This design was run with a modified .lib file in place of the original IHP SG13G2 PDK's. Gate delays, capacitances and power were changed (see the excerpt below), so these are not the results of the original IHP SG13G2. The PDK's .lef, .gds and wire RC files are unchanged.

$ cat src/rtl/barrel_shifter_8_bit.sv
// Registered 8-bit barrel shifter/rotator with carry in/out and one-cycle latency.
// Optional macro ZERO_FLAG_EN adds a registered Zero_Out flag for an all-zero result.
module barrel_shifter_8_bit (
    input  logic       Clock_In,
    input  logic       Reset_In,
    input  logic       Enable_In,
    input  logic [2:0] Shifter_Mode_In,
    input  logic [2:0] Shift_Bits_Length_In,
    input  logic       Carry_In,
    input  logic [7:0] Data_In,
    output logic [7:0] Shifted_Data_Out,
    output logic       Carry_Out
`ifdef ZERO_FLAG_EN
    ,
    output logic       Zero_Out
`endif
);

    typedef enum logic [2:0] {
        LOGICAL_SHIFT_LEFT         = 3'h0,
        LOGICAL_SHIFT_RIGHT        = 3'h1,
        ARITHMETIC_SHIFT_LEFT      = 3'h2,
        ARITHMETIC_SHIFT_RIGHT     = 3'h3,
        ROTATE_LEFT                = 3'h4,
        ROTATE_RIGHT               = 3'h5,
        ROTATE_LEFT_THROUGH_CARRY  = 3'h6,
        ROTATE_RIGHT_THROUGH_CARRY = 3'h7
    } shift_mode_e;

    // One single-bit step on the 9-bit {carry, data} word. Shifts and plain
    // rotates overwrite the carry each step, so after the final step it holds
    // the last bit that left the byte; with n = 0 no step runs and the word
    // passes through with Carry_In untouched.
    function automatic logic [8:0] one_step(input shift_mode_e mode, input logic [8:0] v);
        logic       c;
        logic [7:0] d;
        logic [8:0] r;
        c = v[8];
        d = v[7:0];
        r = v;
        case (mode)
            LOGICAL_SHIFT_LEFT,
            ARITHMETIC_SHIFT_LEFT:      r = {d[7], d[6:0], 1'b0};
            LOGICAL_SHIFT_RIGHT:        r = {d[0], 1'b0, d[7:1]};
            ARITHMETIC_SHIFT_RIGHT:     r = {d[0], d[7], d[7:1]};
            ROTATE_LEFT:                r = {d[7], d[6:0], d[7]};
            ROTATE_RIGHT:               r = {d[0], d[0], d[7:1]};
            ROTATE_LEFT_THROUGH_CARRY:  r = {d[7], d[6:0], c};
            ROTATE_RIGHT_THROUGH_CARRY: r = {d[0], c, d[7:1]};
            default:                    r = v;
        endcase
        return r;
    endfunction

    function automatic logic [8:0] two_steps(input shift_mode_e mode, input logic [8:0] v);
        return one_step(mode, one_step(mode, v));
    endfunction

    function automatic logic [8:0] four_steps(input shift_mode_e mode, input logic [8:0] v);
        return two_steps(mode, two_steps(mode, v));
    endfunction

    shift_mode_e mode;
    logic [8:0]  stage_0;
    logic [8:0]  stage_1;
    logic [8:0]  stage_2;
    logic [8:0]  stage_4;

    assign mode = shift_mode_e'(Shifter_Mode_In);

    // Log shifter: stages of 1, 2 and 4 steps, each bypassed when its bit of n is 0.
    // NOTE: every always_comb output is assigned on every path, so no latch is inferred.
    always_comb begin
        stage_0 = {Carry_In, Data_In};
        stage_1 = Shift_Bits_Length_In[0] ? one_step(mode, stage_0)   : stage_0;
        stage_2 = Shift_Bits_Length_In[1] ? two_steps(mode, stage_1)  : stage_1;
        stage_4 = Shift_Bits_Length_In[2] ? four_steps(mode, stage_2) : stage_2;
    end

    // NOTE: registered state uses non-blocking assignments so all flops sample together.
    always_ff @(posedge Clock_In) begin
        if (Reset_In) begin
            Shifted_Data_Out <= 8'h00;
            Carry_Out        <= 1'b0;
        end else if (Enable_In) begin
            Shifted_Data_Out <= stage_4[7:0];
            Carry_Out        <= stage_4[8];
        end
    end

`ifdef ZERO_FLAG_EN
    always_ff @(posedge Clock_In) begin
        if (Reset_In) begin
            Zero_Out <= 1'b0;
        end else if (Enable_In) begin
            Zero_Out <= (stage_4[7:0] == 8'h00);
        end
    end
`endif

endmodule

$ cat config.mk
export PLATFORM = ihp-sg13g2
export DESIGN_NAME = barrel_shifter_8_bit
export DESIGN_NICKNAME = d
export VERILOG_FILES = /design/src/rtl/barrel_shifter_8_bit.sv
export SDC_FILE = /design/constraint.sdc
export NUM_CORES = 1
export LEC_CHECK = 0
export BUFFER_PORTS_ARGS = -buffer_cell sg13g2_buf_4
export CAP_MARGIN = 20
export CELL_PAD_IN_SITES_DETAIL_PLACEMENT = 1
export CELL_PAD_IN_SITES_GLOBAL_PLACEMENT = 2
export CORE_MARGIN = 25
export CORE_UTILIZATION = 38
export DETAILED_ROUTE_END_ITERATION = 7
export GPL_ROUTABILITY_DRIVEN = 0
export LIB_FILES = /design/modified/sg13g2_stdcell_typ_1p20V_25C.lib
export PLACE_DENSITY_LB_ADDON = 0.1
export SYNTH_ARGS = -nofsm -noshare
export SYNTH_HDL_FRONTEND = slang
export SYNTH_SLANG_ARGS = --single-unit
$ cat constraint.sdc
create_clock -name Clock_In -period 1.46 [get_ports Clock_In]
set_clock_uncertainty 0.15 [all_clocks]
set_input_delay 0.073 -clock Clock_In [delete_from_list [all_inputs] [get_ports Clock_In]]
set_output_delay 0.073 -clock Clock_In [all_outputs]
set_load 0.05 [all_outputs]
$ cat ihp-sg13g2_excerpts/config.mk
# Some lines of ihp-sg13g2/config.mk
# The design's config.mk overrides what is set with ?=.
export DONT_USE_CELLS += \
sg13g2_lgcp_1 \
sg13g2_sighold \
sg13g2_slgcp_1 \
sg13g2_dfrbp_2
export IO_PLACER_V ?= Metal2
export IO_PLACER_H ?= Metal3
export CORE_MARGIN ?= 17.5
export PLACE_DENSITY ?= 0.65
export MIN_ROUTING_LAYER    ?= Metal2
export MAX_ROUTING_LAYER    ?= Metal5
$ cat ihp-sg13g2_excerpts/tech.lef
# Some lines of ihp-sg13g2/lef/sg13g2_tech.lef
LAYER Metal2
  TYPE ROUTING ;
  DIRECTION VERTICAL ;
  PITCH 0.48 ;
  WIDTH 0.20 ;
END Metal2
LAYER Metal3
  TYPE ROUTING ;
  DIRECTION HORIZONTAL ;
  PITCH 0.42 ;
  WIDTH 0.20 ;
END Metal3
LAYER Metal4
  TYPE ROUTING ;
  DIRECTION VERTICAL ;
  PITCH 0.48 ;
  WIDTH 0.20 ;
END Metal4
LAYER Metal5
  TYPE ROUTING ;
  DIRECTION HORIZONTAL ;
  PITCH 0.42 ;
  WIDTH 0.20 ;
END Metal5
# Some lines of ihp-sg13g2/lef/sg13g2_stdcell.lef
SITE CoreSite
  CLASS CORE ;
  SIZE 0.48 BY 3.78 ;
END CoreSite
$ cat ihp-sg13g2_excerpts/setRC.tcl
# Some lines of ihp-sg13g2/setRC.tcl
# Resistance in kohm and capacitance in pF, per um of wire. Final timing uses extracted values instead.
set_layer_rc -layer Metal2 -resistance 2.53519E-03 -capacitance 1.69121E-04
set_layer_rc -layer Metal3 -resistance 1.54329E-03 -capacitance 1.82832E-04
set_layer_rc -layer Metal4 -resistance 6.31424E-04 -capacitance 1.66454E-04
set_layer_rc -layer Metal5 -resistance 6.84051E-04 -capacitance 8.57431E-05
set_wire_rc -signal -resistance 2.07259E-03 -capacitance 1.73072E-04
set_wire_rc -clock -resistance 2.48603E-03 -capacitance 1.44812E-04
$ cat ihp-sg13g2_excerpts/modified/cells.lib
/* Modified .lib (not the original IHP SG13G2 values) */
/* An excerpt, not the whole library; the values are the modified ones that the flow read. Cells:
   for some kinds of gate, the type with the most total area after synthesis (run 1). It also covers
   part of the worst setup path after synthesis (run 1). Some of that path's arcs have their delay
   table, with only the index points near the path's slews and loads. Where several tables fit an
   arc's edges, the slowest sets its delay; tables that set no delay on this path are left out.
   Further tables are examples, with their first few index points only. Other cells, attributes and
   tables are omitted. */
/* /design/modified/sg13g2_stdcell_typ_1p20V_25C.lib (modified) */
library (sg13g2_stdcell_typ_1p20V_25C) {
  delay_model : table_lookup;
  capacitive_load_unit (1,pf);
  leakage_power_unit : "1pW";
  time_unit : "1ns";
  voltage_unit : "1V";
  nom_voltage : 1.2;
  power_lut_template (POWER_7x7ds1) {
    variable_1 : input_transition_time;
    variable_2 : total_output_net_capacitance;
  }
  lu_table_template (TIMING_DELAY_7x7ds1) {
    variable_1 : input_net_transition;
    variable_2 : total_output_net_capacitance;
  }
  power_lut_template (passive_POWER_7x1ds1) {
    variable_1 : input_transition_time;
  }
  cell (sg13g2_a221oi_1) {
    area : 14.5152;
    cell_leakage_power : 195.741;
    pin (Y) {
      direction : "output";
      function : "!((A1*A2)+(B1*B2)+C1)";
      timing () {
        related_pin : "B2";
        timing_sense : negative_unate;
        timing_type : combinational;
        when : "(A1 * !A2 * B1 * !C1)";
        cell_rise (TIMING_DELAY_7x7ds1) {
          index_1 ("0.0186, 0.0966");
          index_2 ("0.001, 0.0234");
          values ( \
            "0.0611815, 0.174933", \
            "0.0776722, 0.192426" \
          );
        }
      }
      internal_power () {
        related_pin : "C1";
        rise_power (POWER_7x7ds1) {
          index_1 ("0.0186, 0.0966");
          index_2 ("0.001, 0.0234, 0.039");
          values ( \
            "0.00383201, 0.0041533, 0.00415437", \
            "0.00368468, 0.00390757, 0.00394313" \
          );
        }
      }
    }
    pin (A1) {
      direction : "input";
      capacitance : 0.00305555;
    }
    pin (A2) {
      direction : "input";
      capacitance : 0.00309254;
    }
    pin (B1) {
      direction : "input";
      capacitance : 0.00301227;
    }
    pin (B2) {
      direction : "input";
      capacitance : 0.00311121;
    }
    pin (C1) {
      direction : "input";
      capacitance : 0.00294158;
    }
  }
  cell (sg13g2_and2_1) {
    area : 9.072;
    cell_leakage_power : 189.902;
    pin (X) {
      direction : "output";
      function : "(A*B)";
      timing () {
        related_pin : "A";
        timing_sense : positive_unate;
        timing_type : combinational;
        cell_rise (TIMING_DELAY_7x7ds1) {
          index_1 ("0.0186, 0.0966, 0.174");
          index_2 ("0.001, 0.0234, 0.039");
          values ( \
            "0.0550269, 0.112118, 0.148392", \
            "0.0817444, 0.139643, 0.175854", \
            "0.0992771, 0.157862, 0.19426" \
          );
        }
      }
    }
    pin (A) {
      direction : "input";
      capacitance : 0.00305107;
    }
    pin (B) {
      direction : "input";
      capacitance : 0.00304334;
    }
  }
  cell (sg13g2_buf_16) {
    area : 45.36;
    cell_leakage_power : 2382.87;
    pin (X) {
      direction : "output";
      function : "A";
    }
    pin (A) {
      direction : "input";
      capacitance : 0.0155154;
    }
  }
  cell (sg13g2_buf_8) {
    area : 23.5872;
    pin (X) {
      direction : "output";
      function : "A";
      timing () {
        related_pin : "A";
        timing_sense : positive_unate;
        timing_type : combinational;
        cell_fall (TIMING_DELAY_7x7ds1) {
          index_1 ("0.0186, 0.0966, 0.174");
          index_2 ("0.001, 0.1872");
          values ( \
            "0.0548455, 0.111868", \
            "0.0871723, 0.145247", \
            "0.108695, 0.168653" \
          );
        }
      }
    }
    pin (A) {
      direction : "input";
      capacitance : 0.00779486;
    }
  }
  cell (sg13g2_dfrbpq_1) {
    area : 48.9888;
    cell_leakage_power : 827.036;
    pin (Q) {
      direction : "output";
      function : "IQ";
      timing () {
        related_pin : "CLK";
        timing_sense : non_unate;
        timing_type : rising_edge;
        cell_rise (TIMING_DELAY_7x7ds1) {
          index_1 ("0.0186, 0.0966, 0.174");
          index_2 ("0.001, 0.0234, 0.039");
          values ( \
            "0.14537, 0.206047, 0.246331", \
            "0.180311, 0.241523, 0.281915", \
            "0.204183, 0.265283, 0.305664" \
          );
        }
      }
    }
    pin (CLK) {
      direction : "input";
      capacitance : 0.0026035;
      internal_power () {
        rise_power (passive_POWER_7x1ds1) {
          index_1 ("0.0186, 0.0966");
          values ( \
            "0.0104945, 0.0101275" \
          );
        }
      }
    }
    pin (D) {
      direction : "input";
      capacitance : 0.00133444;
    }
    pin (RESET_B) {
      direction : "input";
      capacitance : 0.00478146;
    }
    ff (IQ,IQN) {
      clear : "RESET_B'";
      clocked_on : "CLK";
      next_state : "D";
    }
  }
  cell (sg13g2_inv_1) {
    area : 5.4432;
    cell_leakage_power : 131.047;
    pin (Y) {
      direction : "output";
      function : "!(A)";
      timing () {
        related_pin : "A";
        timing_sense : negative_unate;
        timing_type : combinational;
        cell_rise (TIMING_DELAY_7x7ds1) {
          index_1 ("0.0186, 0.0966, 0.174");
          index_2 ("0.001, 0.0234, 0.039");
          values ( \
            "0.0154235, 0.0636727, 0.0961028", \
            "0.0298751, 0.0955342, 0.129256", \
            "0.0370945, 0.120773, 0.158428" \
          );
        }
      }
    }
    pin (A) {
      direction : "input";
      capacitance : 0.00252336;
    }
  }
  cell (sg13g2_mux2_1) {
    area : 18.144;
    cell_leakage_power : 403.996;
    pin (X) {
      direction : "output";
      function : "(!S*A0)+(S*A1)";
      timing () {
        related_pin : "S";
        timing_sense : negative_unate;
        timing_type : combinational;
        when : "(A0 * !A1)";
        cell_rise (TIMING_DELAY_7x7ds1) {
          index_1 ("0.0186, 0.0966");
          index_2 ("0.001, 0.0234");
          values ( \
            "0.0924496, 0.147843", \
            "0.11909, 0.174567" \
          );
        }
      }
    }
    pin (A0) {
      direction : "input";
      capacitance : 0.00233566;
    }
    pin (A1) {
      direction : "input";
      capacitance : 0.00242307;
    }
    pin (S) {
      direction : "input";
      capacitance : 0.00424226;
    }
  }
  cell (sg13g2_nand3_1) {
    area : 9.072;
    cell_leakage_power : 181.344;
    pin (Y) {
      direction : "output";
      function : "!(A*B*C)";
      timing () {
        related_pin : "C";
        timing_sense : negative_unate;
        timing_type : combinational;
        cell_fall (TIMING_DELAY_7x7ds1) {
          index_1 ("0.0186, 0.0966");
          index_2 ("0.001, 0.0234");
          values ( \
            "0.0445779, 0.15016", \
            "0.0646565, 0.174535" \
          );
        }
      }
    }
    pin (A) {
      direction : "input";
      capacitance : 0.00348452;
    }
    pin (B) {
      direction : "input";
      capacitance : 0.00364148;
    }
    pin (C) {
      direction : "input";
      capacitance : 0.0036048;
    }
  }
  cell (sg13g2_nor2_1) {
    area : 7.2576;
    cell_leakage_power : 186.578;
    pin (Y) {
      direction : "output";
      function : "!(A+B)";
      timing () {
        related_pin : "A";
        timing_sense : negative_unate;
        timing_type : combinational;
        cell_rise (TIMING_DELAY_7x7ds1) {
          index_1 ("0.0186, 0.0966, 0.174");
          index_2 ("0.001, 0.0234");
          values ( \
            "0.0268467, 0.110667", \
            "0.0419908, 0.130586", \
            "0.0502195, 0.147965" \
          );
        }
      }
    }
    pin (A) {
      direction : "input";
      capacitance : 0.00343597;
    }
    pin (B) {
      direction : "input";
      capacitance : 0.00329854;
    }
  }
  cell (sg13g2_o21ai_1) {
    area : 9.072;
    cell_leakage_power : 227.952;
    pin (Y) {
      direction : "output";
      function : "!((A1+A2)*B1)";
      timing () {
        related_pin : "A1";
        timing_sense : negative_unate;
        timing_type : combinational;
        cell_rise (TIMING_DELAY_7x7ds1) {
          index_1 ("0.0186, 0.0966");
          index_2 ("0.001, 0.0234");
          values ( \
            "0.0454522, 0.152066", \
            "0.0648368, 0.174102" \
          );
        }
      }
      internal_power () {
        related_pin : "B1";
        rise_power (POWER_7x7ds1) {
          index_1 ("0.0186, 0.0966");
          index_2 ("0.001, 0.0234");
          values ( \
            "0.00139817, 0.00182217", \
            "0.00127155, 0.00162731" \
          );
        }
      }
    }
    pin (A1) {
      direction : "input";
      capacitance : 0.00397843;
    }
    pin (A2) {
      direction : "input";
      capacitance : 0.00394191;
    }
    pin (B1) {
      direction : "input";
      capacitance : 0.00378736;
    }
  }
  cell (sg13g2_or2_1) {
    area : 9.072;
    cell_leakage_power : 230.939;
    pin (X) {
      direction : "output";
      function : "(A+B)";
      timing () {
        related_pin : "A";
        timing_sense : positive_unate;
        timing_type : combinational;
        cell_rise (TIMING_DELAY_7x7ds1) {
          index_1 ("0.0186, 0.0966, 0.174");
          index_2 ("0.001, 0.0234, 0.039");
          values ( \
            "0.0496027, 0.10766, 0.145881", \
            "0.0823068, 0.140825, 0.179092", \
            "0.103397, 0.16268, 0.200912" \
          );
        }
      }
    }
    pin (A) {
      direction : "input";
      capacitance : 0.00251812;
    }
    pin (B) {
      direction : "input";
      capacitance : 0.00234306;
    }
  }
  cell (sg13g2_tiehi) {
    area : 7.2576;
    cell_leakage_power : 105.1;
    pin (L_HI) {
      direction : "output";
      function : "1";
    }
  }
}
(results with the modified .lib)
Use of the excerpt's cells after synthesis (run 1):

Cells by type
* dfrbpq_1: count 9, total area 440.9 um2
* o21ai_1: count 27, total area 244.9 um2
* a221oi_1: count 15, total area 217.7 um2
* mux2_1: count 9, total area 163.3 um2
* buf_16: count 3, total area 136.1 um2
* nand3_1: count 14, total area 127.0 um2
* buf_8: count 4, total area 94.3 um2
* and2_1: count 10, total area 90.7 um2
* nor2_1: count 12, total area 87.1 um2
* or2_1: count 5, total area 45.4 um2
* inv_1: count 8, total area 43.5 um2
* tiehi: count 1, total area 7.3 um2
* types not in the excerpt (16): count 78, total area 785.6 um2
* total: count 195, total area 2483.9 um2

Slew, load and delay along the worst setup path after synthesis (run 1):

OpenSTA, ideal clock, no wires.

* path kind: input to register
* arrival at the input port: 0.0730 ns

Arcs
* buf_8: pins A->X, transitions fall->fall, input transition 0.0000 ns, fanout 9, output load 0.0328 pF, arc delay 0.0568 ns
* mux2_1: pins S->X, transitions fall->rise, input transition 0.0236 ns, fanout 2, output load 0.0075 pF, arc delay 0.1103 ns
* nand3_1: pins C->Y, transitions rise->fall, input transition 0.0383 ns, fanout 2, output load 0.0058 pF, arc delay 0.0726 ns
* a21o_1: pins A1->X, transitions fall->fall, input transition 0.0570 ns, fanout 2, output load 0.0070 pF, arc delay 0.0706 ns
* o21ai_1: pins A1->Y, transitions fall->rise, input transition 0.0224 ns, fanout 2, output load 0.0075 pF, arc delay 0.0774 ns
* nand3_1: pins C->Y, transitions rise->fall, input transition 0.0792 ns, fanout 1, output load 0.0030 pF, arc delay 0.0701 ns
* a221oi_1: pins B2->Y, transitions fall->rise, input transition 0.0438 ns, fanout 1, output load 0.0013 pF, arc delay 0.0682 ns

* arrival: 0.5991 ns
* required time: 1.1933 ns
* slack: 0.5942 ns

(results with the modified .lib)
==> results of run 1 <==
[flip-flops by register name, summed over array words and instances (netlist names)]
register	flops
Carry_Out	1
Shifted_Data_Out	8
[cell usage in the layout, fill, tap and decap left out, types with 4 or more instances in the layout]
cell | synthesis | routed
a21o_1 | 5 | 5
a21oi_1 | 14 | 14
a221oi_1 | 15 | 15
and2_1 | 10 | 10
buf_1 | 3 | 13
buf_4 | 2 | 30
dfrbpq_1 | 9 | 9
dlygate4sd3_1 | 0 | 4
inv_1 | 8 | 9
mux2_1 | 9 | 9
nand2_1 | 14 | 14
nand2b_1 | 12 | 12
nand3_1 | 14 | 14
nor2_1 | 12 | 12
nor2b_1 | 7 | 7
nor3_1 | 7 | 7
o21ai_1 | 27 | 27
or2_1 | 5 | 5
tiehi | 1 | 9
[worst register-to-register path: cells and delay by family (launching register included)]
kind	cells	stage delay (ns)
buffers and inverters	1	0.33
DFF	1	0.19
AOI/OAI and AO/OA	2	0.13
[cell type report]
type | count | area, um2
Tie cell | 9 | 65.3
Multi-Input combinational cell | 161 | 1680
Sequential cell | 9 | 441
Clock inverter | 1 | 5.44
Clock buffer | 3 | 43.5
Timing Repair Buffer | 45 | 561
Fill cell | 502 | 3510
Inverter | 10 | 58.1
[path summary, 6_finish.rpt]
check	endpoint	slack, ns	from
hold / removal	Shifted_Data_Out[3]	0.03	Shifter_Mode_In[2]
hold reg to reg	Shifted_Data_Out[1]	0.10	Shifted_Data_Out[1]
setup reg to reg	Shifted_Data_Out[2]	0.55	Shifted_Data_Out[2]
setup / recovery	Shifted_Data_Out[2]	0.20	Shifter_Mode_In[0]
[repair_timing]
action,in CTS,in global routing
gates resized for setup,0,0
endpoints found under the setup margin,0,0
hold buffers,4,0
endpoints found under the hold margin,9,0
[metrics by stage]
stage / instance area (um2) / total power, mW / hold WS (ns) / std cells / utilization, %
after floorplan: 2540 / 0.553 / -0.0339 / 203 / -
final: 2850 / 0.748 / 0.0250 / 238 / 44.8
after global routing: 2850 / 0.792 / 0.0298 / 238 / 44.8
after detailed placement: 2740 / 0.632 / 0.0474 / 230 / 43.0
after global placement: 2740 / 0.630 / 0.0458 / 230 / 43.0
after CTS: 2850 / 0.751 / 0.0232 / 238 / 44.8
[cell usage after synthesis, drive strengths merged]
| cell type | instances |
|---|---|
| nand2b | 12 |
| o21ai | 27 |
| buf | 14 |
| or3 | 2 |
| nand3b | 2 |
| a22oi | 1 |
| tiehi | 1 |
| dfrbpq | 9 |
| nor3 | 7 |
| a221oi | 15 |
| mux2 | 9 |
| nor2 | 12 |
| inv | 10 |
| or2 | 5 |
| mux4 | 2 |
| nor2b | 9 |
| and2 | 10 |
| nand2 | 14 |
| nand3 | 14 |
| a21o | 5 |
| a21oi | 14 |
| nand4 | 1 |
[report_power, final]
group	internal (mW)	switching, mW
logic	0.105	0.185
clock network	0.0559	0.0548
registers	0.340	0.00755
[routing by layer]
layer   track usage (%)  share of wire [%]
Metal2             14.4                 55
Metal3             7.57                 42
Metal4                0                3.0
Metal5                0                  0
[kinds of logic (layout without fill, tap and decap cells)]
kind of cell / Yosys count / after routing
AO/OA/AOI/OAI: 62 / 62
buffers and inverters: 24 / 59
flip-flops: 9 / 9
multiplexers: 11 / 11
other: 1 / 9
AND/OR/NAND/NOR: 88 / 88
==> results.py, run 1 <==
metrics = {
    "worst_setup_path": {
        "critical_path.cell_chain": "buf_4 > buf_1 > nand3_1 > inv_2 > nand3b_1 > a22oi_1 > a221oi_1 > a221oi_1 > dlygate4sd3_1",
        "critPathBufInv": 4,
        "timing.reg2reg.worst_path_depth": 3,
        "critical_path_depth": 9,
        "critical_path_peak_fanout": 7,
        "crit_path_max_incr_delay_ns": 0.33,
        "critical_path_required_ns": 1.34,
        "startpoint_kind_of_the_worst_setup_timing_path": "input pin",
        "critPathKind": "input pin to register",
        "path_common_cell": "a221oi_1",
        "cp.arrival_ns": 1.14,
        "crit_slowest_cell": "dlygate4sd3_1",
        "cp-end-kind": "register",
        "timing.critical_path.max_delay_family": "buffers and inverters",
    },
    "timing": {
        "fmax_mhz": 794,
        "layout_worst_path_cycle_share_pct": 86.2,
        "max_slew.worst_pin.slew_ns": 0.182,
        "pins_over_their_fanout_limit": 0,
        "report.final.setup_viol": 0,
        "period_needed_ns": 1.26,
        "relSlewSlack_pct": 92.8,
        "rsz0062_at_grt": "false",
        "timing.final.max_slew_violations": 0,
        "finalHoldViolations": 0,
        "finalSetupTns_ns": 0,
        "post-route-worst-setup-slack_ns": 0.201,
    },
    "flow_run": {
        "drv.max_cap_violation_count": 0,
    },
    "synth": {
        "synth-seq-cells": 9,
        "synth.area.mux_share_pct": 9.64,
        "fraction_of_the_yosys_area_taken_by_sequential_cells_pct": 17.8,
        "synth.top_cells.by_area": "dfrbpq_1 (18%), o21ai_1 (9.9%), a221oi_1 (8.8%)",
        "largest_family_of_logic_cells_by_synthesized_area": "simple AND/OR/NAND/NOR gates",
        "post_synthesis_cell_type_count": 28,
        "synth.top_cell.area_share_pct": 17.8,
        "synth_compound_area_share_pct": 26.7,
        "post_synth_xor_area_fraction_pct": 0,
        "synth_top_cell_by_area": "dfrbpq_1",
        "post_synth_and_or_nand_nor_area_fraction_pct": 31.2,
        "syn_avg_cell_area_um2": 12.7,
        "synthesis.yosys.warnings": 1,
        "synth.cell_area_um2": 2480,
        "synthesis.instances": 195,
    },
    "route": {
        "postRouteAntennaNets": 0,
        "drt-total-wl_mm": 6.74,
        "avgRoutedWirePerCell_um": 28.3,
        "metal2Wirelength_mm": 3.72,
        "first_iter_violations": 126,
        "drt_pass1_iterations": 4,
        "drc": 0,
        "detailroute.wirelength.metal3_mm": 2.82,
        "viasPerCell": 6.66,
        "routed-via-count": 1584,
        "route.metal4.wl_um": 202,
    },
    "clocking": {
        "cts_sinks": 9,
        "num_cts_buffers": 3,
        "clkLatencyLatePin_ns": 0.14,
        "cts_htree_levels": 1,
        "clock-root-buffer": "buf_4",
        "cts_tree": "built",
        "post-cts-setup-buffer-count": 0,
        "buffer_levels_on_the_longest_clock_path": 2,
        "clkSlewWorstSetupHoldPaths_ns": 0.03,
    },
    "place": {
        "io_buffers": 26,
        "place_hpwl_mm": 5.64,
        "place_ws_ns": 0.310,
    },
    "run_status": {
        "outcome": "finished clean",
    },
    "floorplan": {
        "initial_utilization_pct": 39.0,
        "pin_count": 27,
        "die-area_um2": 17100,
        "die_w_um": 131,
        "placement_rows": 21,
        "die_h_um": 131,
        "core_um2": 6360,
        "number_of_well_taps": 0,
    },
    "final_layout": {
        "nets": 257,
        "ratio_of_cells_with_drive_above_1_in_the_final_layout_pct": 14.7,
        "syn_to_final_growth_pct": 14.8,
        "n_antenna_cell": 0,
    },
    "power": {
        "leakage_nw": 369,
        "power_per_cell_area_nw_per_um2": 262,
        "vdd_ir_drop_max_mv": 1.58,
    },
    "global_routing": {
        "grt_antenna_before_repair": 0,
        "grt.total_usage_pct": 5.29,
        "first_pass_grt_wire_length_mm": 10.7,
        "first_global_vias": 1645,
        "grt_max_degree": 9,
        "globalRouteOverflowTotal": 0,
    },
    "min_path": {
        "cell_depth_of_the_worst_hold_path": 5,
        "hp-class": "input pin to register",
    },
}
(Power assumes the default switching activity.)
==> inputs of run 2 (changes only) <==
==> constraint.sdc (replaced) <==
create_clock -name Clock_In -period 1.46 [get_ports Clock_In]
set_clock_uncertainty 0.15 [all_clocks]
set_input_delay 0.292 -clock Clock_In [delete_from_list [all_inputs] [get_ports Clock_In]]
set_output_delay 0.292 -clock Clock_In [all_outputs]
set_load 0.05 [all_outputs]
(results with the modified .lib)
==> results.py, run 2 (synthesis results as in run 1) <==
metrics = {
    "run_status": {
        "outcome": "finished clean",
    },
    "worst_setup_path": {
        "r2r-start": "Shifted_Data_Out[0]",
        "cp-end-kind": "register",
        "critPathKind": "input pin to register",
        "critical_path_peak_fanout": 7,
        "startpoint_kind_of_the_worst_setup_timing_path": "input pin",
        "timing.reg2reg.worst_path_depth": 3,
        "crit_start": "Shift_Bits_Length_In[0]",
        "critical_path_required_ns": 1.34,
        "cp.arrival_ns": 1.04,
    },
    "final_layout": {
        "mostFrequentLayoutCell": "buf_4",
        "nets": 255,
        "n_antenna_cell": 0,
        "mostFrequentLayoutCells": "buf_4 (29), o21ai_1 (27), a221oi_1 (15)",
        "area_used_by_multi_input_combinational_logic_um2": 1680,
        "largest_register": "Shifted_Data_Out",
        "layout_top_registers": "Shifted_Data_Out x8, Carry_Out x1",
        "seq_area_um2": 441,
        "syn_to_final_growth_pct": 13.3,
        "filler_cell_count": 509,
        "ratio_of_cells_with_drive_above_1_in_the_final_layout_pct": 15.7,
        "largest_register_ffs": 8,
        "final_core_utilization_pct": 44.2,
    },
    "clocking": {
        "clkSlewWorstSetupHoldPaths_ns": 0.03,
        "buffer_levels_on_the_longest_clock_path": 2,
        "cts_htree_levels": 1,
        "cts_sinks": 9,
        "cts-resized-gates": 0,
        "clkLatencyLatePin_ns": 0.14,
        "cts_hold_buffers": 0,
        "clock-root-buffer": "buf_4",
        "cts_tree": "built",
        "post-cts-setup-buffer-count": 0,
        "num_cts_buffers": 3,
    },
    "timing": {
        "finalSetupTns_ns": 0,
        "max_slew.worst_pin.slew_ns": 0.181,
        "pins_over_their_fanout_limit": 0,
        "layout_worst_path_cycle_share_pct": 79.6,
        "fmax_mhz": 860,
        "relSlewSlack_pct": 92.8,
        "rsz0062_at_grt": "false",
        "period_needed_ns": 1.16,
        "finalHoldViolations": 0,
        "timing.final.max_slew_violations": 0,
        "report.final.setup_viol": 0,
        "post-route-worst-setup-slack_ns": 0.297,
    },
    "power": {
        "vdd_ir_drop_max_mv": 1.31,
        "power_per_cell_area_nw_per_um2": 265,
        "leakage_nw": 376,
        "power.total_mw": 0.745,
    },
    "floorplan": {
        "pin_count": 27,
        "core_um2": 6360,
        "die_h_um": 131,
        "die-area_um2": 17100,
        "die_w_um": 131,
        "placement_rows": 21,
        "initial_utilization_pct": 39.0,
        "number_of_well_taps": 0,
    },
    "route": {
        "avgRoutedWirePerCell_um": 28.3,
        "detailroute.wirelength.metal3_mm": 2.85,
        "drt_pass1_iterations": 4,
        "first_iter_violations": 112,
        "viasPerCell": 6.60,
        "postRouteAntennaNets": 0,
        "metal2Wirelength_mm": 3.64,
        "drt-total-wl_mm": 6.67,
        "route.metal4.wl_um": 190,
        "drc": 0,
        "routed-via-count": 1558,
    },
    "flow_run": {
        "drv.max_cap_violation_count": 0,
    },
    "global_routing": {
        "globalRouteOverflowTotal": 0,
        "grt.total_usage_pct": 5.33,
        "grt_max_degree": 9,
        "grt_antenna_before_repair": 0,
        "first_global_vias": 1697,
        "first_pass_grt_wire_length_mm": 10.8,
    },
    "min_path": {
        "hold_start": "Shifted_Data_Out[7]",
        "hp-class": "register to register",
        "cell_depth_of_the_worst_hold_path": 2,
    },
    "place": {
        "place_ws_ns": 0.145,
        "place_hpwl_mm": 5.60,
        "io_buffers": 26,
    },
}
## run 2: changes by cell type in the layout (fill, tap and decap cells not counted), sizes merged
cell         before  now
dlygate4sd3       4    0
buf              44   46
## run 2: cell type report
| type | count | area share, % |
|---|---|---|
| Sequential cell | 9 | 15.7 |
| Clock inverter | 1 | 0.193 |
| Tie cell | 9 | 2.32 |
| Inverter | 10 | 2.06 |
| Timing Repair Buffer | 43 | 18.6 |
| Multi-Input combinational cell | 161 | 59.6 |
| Clock buffer | 3 | 1.55 |
## run 2: power breakdown
group	internal [mW]	switching, mW
combinational	0.102	0.184
sequential	0.340	0.00798
clock	0.0559	0.0558
## run 2: layer usage
layer | vias up | global-route usage, % | share of wire [%]
Metal4 | 0 | 0 | 2.8
Metal2 | 739 | 14.3 | 55
Metal1 | 786 | - | -
Metal5 | - | 0 | 0
Metal3 | 33 | 7.81 | 43
## run 2: worst paths after layout
kind	endpoint	slack (ns)
max	Shifted_Data_Out[0]	0.30
min	Shifted_Data_Out[7]	0.11
max reg2reg	Shifted_Data_Out[0]	0.83
min reg2reg	Shifted_Data_Out[7]	0.11
## run 2: critical path, cell delays in order
cell and delay [ns]:
buf_4 0.07, buf_2 0.11, buf_1 0.13, nand4_1 0.13, nand3_1 0.07, nor2b_1 0.10, nand2_1 0.05, a221oi_1 0.08
## run 2: per-stage QoR
| step | hold WS (ns) | std cells | area, um2 |
|---|---|---|---|
| finish | 0.105 | 236 | 2810 |
| floorplan | 0.185 | 203 | 2540 |
| CTS | 0.108 | 236 | 2810 |
| global route | 0.112 | 236 | 2810 |
| detailed placement | 0.0991 | 232 | 2770 |
| global placement | 0.0908 | 232 | 2770 |
==> inputs of run 3 (changes only) <==
Settings changed: CORE_UTILIZATION 38 to 32.
Clock period 1.46 ns to 1 ns, I/O delays scaled along.
(results with the modified .lib)
==> results.py, run 3 (synthesis results as in run 1) <==
metrics = {
    "final_layout": {
        "mostFrequentLayoutCells": "buf_1 (59), o21ai_1 (27), buf_4 (27)",
        "largest_register_ffs": 8,
        "nets": 315,
        "layout_top_registers": "Shifted_Data_Out x8, Carry_Out x1",
        "ratio_of_cells_with_drive_above_1_in_the_final_layout_pct": 19.6,
        "final_core_utilization_pct": 47.8,
        "mostFrequentLayoutCell": "buf_1",
        "syn_to_final_growth_pct": 39.8,
        "fin_area_um2": 3470,
        "largest_register": "Shifted_Data_Out",
        "instances_no_fill": 296,
        "n_antenna_cell": 0,
    },
    "route": {
        "avgRoutedWirePerCell_um": 26.9,
        "drc": 0,
        "detailroute.wirelength.metal3_mm": 3.45,
        "metal2Wirelength_mm": 4.31,
        "postRouteAntennaNets": 0,
        "routed-via-count": 1771,
        "first_iter_violations": 141,
        "viasPerCell": 5.98,
        "drt_pass1_iterations": 4,
        "route.metal4.wl_um": 213,
        "drt-total-wl_mm": 7.97,
    },
    "power": {
        "p_sw_mw": 0.402,
        "switching_share_pct": 33.9,
        "power.total_mw": 1.19,
        "power_per_cell_area_nw_per_um2": 342,
        "p_comb_share_pct": 42.9,
        "power.share.clock_pct": 14.2,
        "power_frac_seq_pct": 42.9,
        "intPower_mw": 0.784,
        "leakage_nw": 406,
        "vdd_ir_drop_max_mv": 1.90,
    },
    "worst_setup_path": {
        "critPathKind": "input pin to register",
        "path_common_cell": "nand3_1",
        "cp-end-kind": "register",
        "cp.arrival_ns": 0.86,
        "crit_slowest_cell": "and2_1",
        "critical_path_required_ns": 0.88,
        "critical_path_peak_fanout": 8,
        "critical_path.cell_chain": "buf_16 > buf_1 > inv_2 > and2_1 > nand3_1 > nand3_1 > buf_1 > nand3_1 > a221oi_1",
        "startpoint_kind_of_the_worst_setup_timing_path": "input pin",
        "crit_path_max_incr_delay_ns": 0.10,
    },
    "timing": {
        "timing.final.max_slew_violations": 0,
        "finalSetupTns_ns": 0,
        "layout_worst_path_cycle_share_pct": 98.4,
        "relSlewSlack_pct": 92.8,
        "post_route_worst_hold_slack_ns": 0.0245,
        "fmax_mhz": 1020,
        "post-route-worst-setup-slack_ns": 0.0158,
        "max_slew.worst_pin.slew_ns": 0.180,
        "period_needed_ns": 0.984,
        "finalHoldViolations": 0,
        "pins_over_their_fanout_limit": 0,
        "report.final.setup_viol": 0,
        "rsz0062_at_grt": "true",
    },
    "global_routing": {
        "first_pass_grt_wire_length_mm": 12.3,
        "grt.total_usage_pct": 5.51,
        "grt_antenna_before_repair": 0,
        "first_global_vias": 1850,
        "globalRouteOverflowTotal": 0,
        "grt_max_degree": 9,
    },
    "min_path": {
        "hp-class": "input pin to register",
    },
    "place": {
        "placedInstanceArea_um2": 3230,
        "place_hpwl_mm": 6.65,
        "io_buffers": 26,
        "place.detailed.instances": 286,
        "place_ws_ns": -0.159,
    },
    "floorplan": {
        "die_h_um": 138,
        "placement_rows": 22,
        "die_w_um": 138,
        "pin_count": 27,
        "number_of_well_taps": 0,
        "initial_utilization_pct": 34.2,
        "core_um2": 7260,
        "die-area_um2": 19100,
    },
    "clocking": {
        "clkLatencyLatePin_ns": 0.14,
        "cts_sinks": 9,
        "cts_tree": "built",
        "clock-root-buffer": "buf_4",
        "num_cts_buffers": 3,
        "cts_hold_buffers": 0,
        "clkSlewWorstSetupHoldPaths_ns": 0.04,
        "cts_htree_levels": 1,
        "buffer_levels_on_the_longest_clock_path": 2,
    },
    "flow_run": {
        "drv.max_cap_violation_count": 0,
    },
    "run_status": {
        "outcome": "finished clean",
    },
}
## run 3: power groups by stage
stage / logic [mW] / clock network [mW] / registers, mW
after global placement: 0.461 / 0 / 0.512
after global routing: 0.556 / 0.185 / 0.511
after CTS: 0.477 / 0.171 / 0.509
final: 0.509 / 0.168 / 0.509
after detailed placement: 0.473 / 0 / 0.513
after floorplan: 0.251 / 0 / 0.557
## run 3: final timing paths
| path | from | to | slack [ns] | depth (start not counted) |
|---|---|---|---|---|
| worst max register to register | Shifted_Data_Out[0] | Shifted_Data_Out[0] | 0.38 | 3 |
| worst min-delay path | Reset_In | Shifted_Data_Out[0] | 0.02 | 2 |
| worst min register to register | Shifted_Data_Out[1] | Shifted_Data_Out[1] | 0.10 | 2 |
| worst max-delay path | Shifter_Mode_In[0] | Shifted_Data_Out[4] | 0.02 | 9 |
## run 3: final cells by class
cell class | count | area (um2)
fillers | 570 | 3790
multi-input cells | 161 | 1700
repair buffers | 103 | 1150
flip-flops and latches | 9 | 441
tie cells | 9 | 65.3
inverters | 10 | 59.9
clock buffers | 3 | 43.5
clock inverters | 1 | 5.44
## run 3: critical path, delay by kind of cell
family | cells | cell delay (ns)
buffers and inverters | 4 | 0.25
AND/OR/NAND/NOR | 4 | 0.33
AO/OA/AOI/OAI | 1 | 0.07
## run 3: timing repair
action	4_1_cts	5_1_grt
setup buffers	0	6
gates resized for setup	3	16
pin swaps	1	13
endpoints found under the setup margin	3	7
cloned	0	0
## run 3: metal layers
metal   global-route usage [%]  vias to the layer above  part of all wire [%]
Metal4                  0.0234                        0                   2.7
Metal5                  0.0184                        -                     0
Metal3                    8.52                       41                    43
Metal2                    14.1                      823                    54
Metal1                       -                      907                     -
